$ cat src/rtl/router_arbiter.sv
// Four-port round-robin router arbiter: grants one dataport, waits for the router's
// acknowledge, then sequences a BURST_LEN store burst followed by a BURST_LEN forward burst.
module router_arbiter #(
  parameter int BURST_LEN   = 16,
  parameter int ACK_TIMEOUT = 4
) (
  input  logic       clk,
  input  logic       rst,
  input  logic [3:0] request,
  input  logic       acknowledge,
  output logic [3:0] grant,
  output logic       st_router,
  output logic       fw_router,
  output logic [3:0] inAddr,
  output logic [3:0] outAddr,
  output logic       busy,
  output logic       done,
  output logic       timeout_err
);

  typedef enum logic [1:0] {
    IDLE     = 2'd0,
    WAIT_ACK = 2'd1,
    STORE    = 2'd2,
    FORWARD  = 2'd3
  } state_t;

  localparam logic [3:0] LAST_ADDR = 4'(BURST_LEN - 1);
  localparam logic [3:0] LAST_WAIT = 4'(ACK_TIMEOUT - 1);

  state_t     state_r;
  logic [1:0] rr_ptr_r;
  logic [3:0] wait_cnt_r;
  logic [1:0] pick_s;

  // First requesting port at or after start, wrapping port 4 back to port 1
  function automatic logic [1:0] rr_pick(input logic [3:0] req, input logic [1:0] start);
    logic [1:0] idx;
    logic [1:0] pick;
    logic       found;
    pick  = start;
    found = 1'b0;
    for (int i = 0; i < 4; i++) begin
      idx = start + 2'(i);
      if (!found && req[idx]) begin
        pick  = idx;
        found = 1'b1;
      end else begin
        pick  = pick;
      end
    end
    return pick;
  endfunction

  // Round-robin candidate among the current requests
  always_comb begin
    pick_s = rr_pick(request, rr_ptr_r);
  end

  // Transaction sequencer; every output is a register
  always_ff @(posedge clk) begin
    if (!rst) begin
      state_r     <= IDLE;
      rr_ptr_r    <= 2'd0;
      wait_cnt_r  <= 4'd0;
      grant       <= 4'd0;
      st_router   <= 1'b0;
      fw_router   <= 1'b0;
      inAddr      <= 4'd0;
      outAddr     <= 4'd0;
      busy        <= 1'b0;
      done        <= 1'b0;
      timeout_err <= 1'b0;
    end else begin
      done        <= 1'b0;
      timeout_err <= 1'b0;
      case (state_r)
        IDLE: begin
          if (|request) begin
            // pointer moves past the chosen port now, so an abandoned grant also advances it
            grant      <= 4'b0001 << pick_s;
            rr_ptr_r   <= pick_s + 2'd1;
            wait_cnt_r <= 4'd0;
            busy       <= 1'b1;
            state_r    <= WAIT_ACK;
          end
        end
        WAIT_ACK: begin
          if (acknowledge) begin
            st_router <= 1'b1;
            inAddr    <= 4'd0;
            state_r   <= STORE;
          end else if (wait_cnt_r == LAST_WAIT) begin
            grant       <= 4'd0;
            timeout_err <= 1'b1;
            busy        <= 1'b0;
            state_r     <= IDLE;
          end else begin
            wait_cnt_r <= wait_cnt_r + 4'd1;
          end
        end
        STORE: begin
          if (inAddr == LAST_ADDR) begin
            st_router <= 1'b0;
            fw_router <= 1'b1;
            outAddr   <= 4'd0;
            grant     <= 4'd0;
            state_r   <= FORWARD;
          end else begin
            inAddr <= inAddr + 4'd1;
          end
        end
        FORWARD: begin
          if (outAddr == LAST_ADDR) begin
            fw_router <= 1'b0;
            busy      <= 1'b0;
            done      <= 1'b1;
            state_r   <= IDLE;
          end else begin
            outAddr <= outAddr + 4'd1;
          end
        end
        default: begin
          state_r   <= IDLE;
          grant     <= 4'd0;
          st_router <= 1'b0;
          fw_router <= 1'b0;
          busy      <= 1'b0;
        end
      endcase
    end
  end

endmodule
$ cat config.mk
export PLATFORM = asap7
export DESIGN_NAME = router_arbiter
export DESIGN_NICKNAME = d
export VERILOG_FILES = /design/src/rtl/router_arbiter.sv
export SDC_FILE = /design/constraint.sdc
export NUM_CORES = 1
export LEC_CHECK = 0
export BUFFER_PORTS_ARGS = -buffer_cell BUFx4_ASAP7_75t_R
export CAP_MARGIN = 20
export CORE_MARGIN = 2.5
export CORE_UTILIZATION = 55
export CORNER = BC
export CTS_CLUSTER_SIZE = 40
export DETAILED_ROUTE_END_ITERATION = 16
export PLACE_DENSITY = 0.83
export REMOVE_ABC_BUFFERS = 1
export SLEW_MARGIN = 40
export SYNTH_ARGS = -nofsm -noshare
export SYNTH_HDL_FRONTEND = slang
export SYNTH_SLANG_ARGS = --single-unit
$ cat constraint.sdc
# times in ps, capacitances in fF
create_clock -name clk -period 195 [get_ports clk]
set_input_delay 39 -clock clk [delete_from_list [all_inputs] [get_ports clk]]
set_output_delay 39 -clock clk [all_outputs]
set_load 2 [all_outputs]
Word level (Yosys, flattened, before mapping)
Cells that the tools add are included.
{"block": "totals", "out_inout_bits": 17, "in_bits": 7, "reg_bits": 25}
{"block": "classes", "n_addsub": 7, "mux": 46, "shifts": 1, "n_eq_ne": 16, "n_bitwise": 2, "order_cmp": 4, "reduce_logical": 24}
{"cell": "4-bit 2-to-1 mux", "count": 10}
{"cell": "4-bit one-hot mux with 2 select lines", "count": 3}
{"cell": "2-bit inequality test, second input constant", "count": 9}
{"cell": "1-bit 2-to-1 mux", "count": 16}
{"cell": "2-bit 2-to-1 mux", "count": 8}
{"cell": "4-bit by 1-bit adder with 4-bit output, second input constant", "count": 3}
{"cell": "2-bit by 3-bit < comparator with 1-bit output, second input constant", "count": 4}
{"cell": "4-bit one-hot mux with 3 select lines", "count": 1}
{"cell": "3-bit AND reduction", "count": 4}
{"cell": "5-bit AND reduction", "count": 2}
{"cell": "1-bit binary-select mux with 2-bit select", "count": 4}
{"cell": "4-bit == test, second input constant", "count": 2}
{"cell": "2-bit one-hot mux with 4 select lines", "count": 1}
{"cell": "4-bit AND reduction", "count": 2}
{"cell": "2-bit nonzero test", "count": 3}
{"cell": "3-bit nonzero test", "count": 2}
{"cell": "2-bit by 1-bit adder with 2-bit output, second input constant", "count": 2}
{"cell": "2-bit adder, second input constant", "count": 2}
{"cell": "2-bit == test, second input constant", "count": 2}
{"cell": "4-bit by 2-bit == test with 1-bit output, second input constant", "count": 1}
{"cell": "1-bit one-hot mux with 2 select lines", "count": 2}
{"cell": "2-bit AND reduction", "count": 2}
{"cell": "4-bit OR reduction", "count": 1}
{"cell": "1-bit by 2-bit left shift with 4-bit output, first input constant", "count": 1}
{"cell": "8 further kinds", "count": 13}

Depth between registers and ports, before layout
{"block": "logic_depth", "ltp_word": 15, "mapped_depth": 6, "mapped_depth_nobuf": 5}

Least setup slack after synthesis
No wires, ideal clock.
{"block": "synth_timing", "kind": "reg-to-reg", "startpoint": "reg state_r[0]", "endpoint": "reg wait_cnt_r[3]", "slack_ps": 23.6, "stages_incl_launch_ff": 7, "arrival_time_ps": 156.0, "required_time_ps": 179.6, "setup_ps": 15.4, "n_path_buf": 1, "path_cell_list": "DFFHQNx1 -> BUFx6f -> INVx8 -> AND3x2 -> OR5x2 -> OAI21x1 -> AND4x2"}
{"block": "synth_between", "elab_chain_cells": 3, "word_cells_on_any_way": 8, "cone_classes": "eq/ne (4); mux (1); reduce/logical (3)"}
{"element": "start: declaration", "line": "31", "text": "state_t state_r;"}
{"element": "start signal: assignment", "line": "63", "text": "state_r <= IDLE;"}
{"element": "start signal: assignment", "line": "85", "text": "state_r <= WAIT_ACK;"}
{"element": "start signal: assignment", "line": "92", "text": "state_r <= STORE;"}
{"element": "2-bit by 1-bit == test with 1-bit output / 2-bit logical NOT (equally long branches)", "line": "77", "text": "case (state_r)"}
{"element": "2-bit inequality test (no source line) / 2-bit nonzero test (equally long branches)"}
{"element": "4-bit AND reduction (no source line)"}
{"element": "end signal: assignment", "line": "99", "text": "wait_cnt_r <= wait_cnt_r + 4'd1;"}
{"element": "end: declaration", "line": "33", "text": "logic [3:0] wait_cnt_r;"}
Several ways; a longest one is shown, not always the timed one.
A chain may end at the register's enable or synchronous reset.

Final worst setup path
{"block": "layout_timing", "startpoint": "reg state_r[1]", "endpoint": "reg wait_cnt_r[3]"}
The elaborated chain is that of the path after synthesis.

==> reports/metrics.csv <==
stage;metric;value;unit
routing;firstDrtPassIters;2;
floorplan;start_util;59.4;%
cells_and_area;fin_area;24.4;µm²
clock_network;cts_max_path_buffers;2;
synthesis;seq_area_frac_synth;35.8;%
sta;layout_min_cycle_time;188;ps
worst_setup_path;cp_max_fo;9;
clock_network;cts_tree;done;
synthesis;synth_top_area_cell;DFFHQNx1;
clock_network;htree_levels;1;
routing;drt_first_iter_violations;50;
power;p_total;0.567;mW
global_routing;grt_usage;4.16;%
placement;dp_hpwl;335;µm
routing;drt-total-wl;404;µm
worst_setup_path;cpLargestDelayFamily;simple AND/OR/NAND/NOR gates;
worst_setup_path;crit_path_end_kind;flip-flop;
sta;fmax;5320;MHz
sta;tightestPinTransition;56.2;ps
worst_setup_path;arrival;219;ps
routing;vias_per_cell;6.27;
synthesis;ys.flop_type;DFFHQNx1;
routing;drc_errors;0;
sta;min_period_over_period;96.4;%
floorplan;core;34.3;µm²
clock_network;numClockSinks;25;
floorplan;io_pins;24;
routing;wl_per_cell;1.69;µm
routing;route.m3.wl;200;µm
worst_setup_path;cpPeakStageDelay;62;ps
synthesis;syn-cell-area;20.4;µm²
sta;hold_ws;23.6;ps
placement;io_buffers;23;
sta;finalHoldViolCount;0;
flow_run;maxCapViolations;0;
synthesis;synth.top_cell.area_share;35.8;%
floorplan;fp-row-count;21;
cells_and_area;fillers;193;
synthesis;synth-adder-area-share;0;%
synthesis;yosysWarnings;1;
sta;slew_violations;0;
synthesis;synth_xor_area_share;1.57;%
synthesis;netlist_top_cells_count;INVx1, DFFHQNx1, OR3x1;
synthesis;synth_area_leaders;DFFHQNx1, OR3x1, INVx1;
cells_and_area;drive_above_1_share;37.1;%
routing;vias;1499;
worst_setup_path;required;226;ps
floorplan;die_w;11.1;µm
synthesis;async_flop_share;0;%
global_routing;grt_max_degree;18;
clock_network;ctsResizeCount;0;
global_routing;grt_pass1_vias;1481;
sta;fin_ws;7.05;ps
sta;fin_skew;3.04;ps
routing;m4_length;41;µm
worst_setup_path;startpoint_type;flip-flop;
synthesis;ys_seq_elements;25;
synthesis;synthSimpleGateAreaFrac;30.8;%
hold_path;hp-class;in2reg;
placement;place.gp.congestion;0.496;
cells_and_area;nets;205;
clock_network;cts_setup_buffers;0;
worst_setup_path;critPathSlowestCell;DFFHQNx1;
cells_and_area;diodes;0;
floorplan;die_h;11.1;µm
power;powerDensity;23200;nW/µm²
worst_setup_path;crit_path_cell_trace;NAND2x1 -> NOR2x1 -> OR5x2 -> OAI21x1 -> AND4x2;
synthesis;synthCells;168;
clock_network;clk_latency;37;ps
clock_network;cts.clk_slew.worst_paths;31;ps
placement;pre_cts_ws;4.45;ps
clock_network;ctsHoldBuffers;0;
sta;finalSetupViolCount;0;
synthesis;synth_comb_area_leader;simple AND/OR/NAND/NOR gates;
sta;rsz0062_at_grt;false;
clock_network;cts-root-buf;BUFx2;
routing;routedLengthm2;145;µm
placement;place_area;24.1;µm²
outcome;status;finished clean;
synthesis;avgSynthCellArea;0.121;µm²
synthesis;ys_types;32;
global_routing;grt-ovfl-total;0;
floorplan;dieArea;123;µm²
worst_setup_path;cp_num_buf_inv;0;
sta;slew_headroom;82.4;%
sta;fin_tns_setup;0;ps
worst_setup_path;crit_type;reg2reg;
power;vdd_drop_max;5.44;mV
clock_network;cts_buffers;3;
global_routing;grt_first_pass_wirelength;673;µm
cells_and_area;syn_to_final_growth;19.7;%
power;p_leak;15.4;nW
synthesis;synth-compound-area-share;22.5;%
synthesis;yosysMostFrequentCell;INVx1;
routing;ant_nets;0;
kinds of logic after synthesis:
group / after synthesis
AOI/OAI and AO/OA: 39
xor gates and xnor gates: 2
buffers and inverters: 35
DFF: 25
and+or+nand+nor: 67
cell type report:
type,instances,area (µm²),area share [%]
Multi-Input combinational cell,108,11.2,45.8
Sequential cell,25,7.29,29.9
Tap cell,42,1.22,5.02
Inverter,29,1.37,5.62
Clock buffer,4,0.292,1.19
Timing Repair Buffer,31,3.05,12.5
placed cells by master (no fill, tap or decap):
cell type,synthesis,final
OR2x2,4,4
NOR2x1,6,6
NOR3x1,1,1
OR5x2,1,1
AND2x2,11,11
OA211x2,3,3
AOI21x1,9,9
AND3x2,1,1
XNOR2x2,2,2
AND4x2,3,3
AO221x2,1,1
OR4x2,1,1
AO32x1,3,3
AOI211x1,1,1
OR4x1,3,3
NAND2x1,10,10
INVx8,1,1
AND3x1,4,4
AND4x1,4,4
AND5x1,1,1
INVx1,28,28
BUFx4,0,23
OR5x1,1,1
DFFHQNx1,25,25
OR3x1,16,16
AO21x1,8,8
OAI21x1,3,3
BUFx2,3,4
AOI221x1,1,1
OA21x2,8,8
BUFx3,2,8
OA31x2,2,2
metrics by stage:
step | cells | util (%)
floorplan | 162 | -
global route | 239 | 71.2
detailed placement | 235 | 70.3
finish | 239 | 71.2
global placement | 235 | 70.3
CTS | 239 | 71.2
worst paths after layout:
check | from | end | slack (ps) | cells past startpoint
max reg2reg | state_r[1] | wait_cnt_r[3] | 7 | 5
max | state_r[1] | wait_cnt_r[3] | 7 | 5
min | acknowledge | timeout_err | 24 | 3
min reg2reg | wait_cnt_r[0] | wait_cnt_r[0] | 44 | 1
metal layers:
layer | GRT usage [%] | part of all wire, %
M7 | 0 | 0
M6 | 0 | 0
M5 | 1.60 | 4.2
M4 | 1.83 | 10
M3 | 8.65 | 50
M2 | 8.08 | 36
flip-flops by register name (all words and copies together), names as in the netlist:
signal	count
grant	4
inAddr	4
outAddr	4
wait_cnt_r	4
rr_ptr_r	2
state_r	2
busy	1
done	1
fw_router	1
st_router	1
timeout_err	1
power by group:
group / switching (mW) / internal, mW / total, mW
registers: 0.0220 / 0.230 / 0.252
clock network: 0.0591 / 0.0276 / 0.0867
logic: 0.115 / 0.114 / 0.229
tightest hold or removal path: cells and delay by family:
kind	cells	cell delay, ps
buffers and inverters	2	23
and+or+nand+nor	1	12
Power figures use the tool's default switching activity.
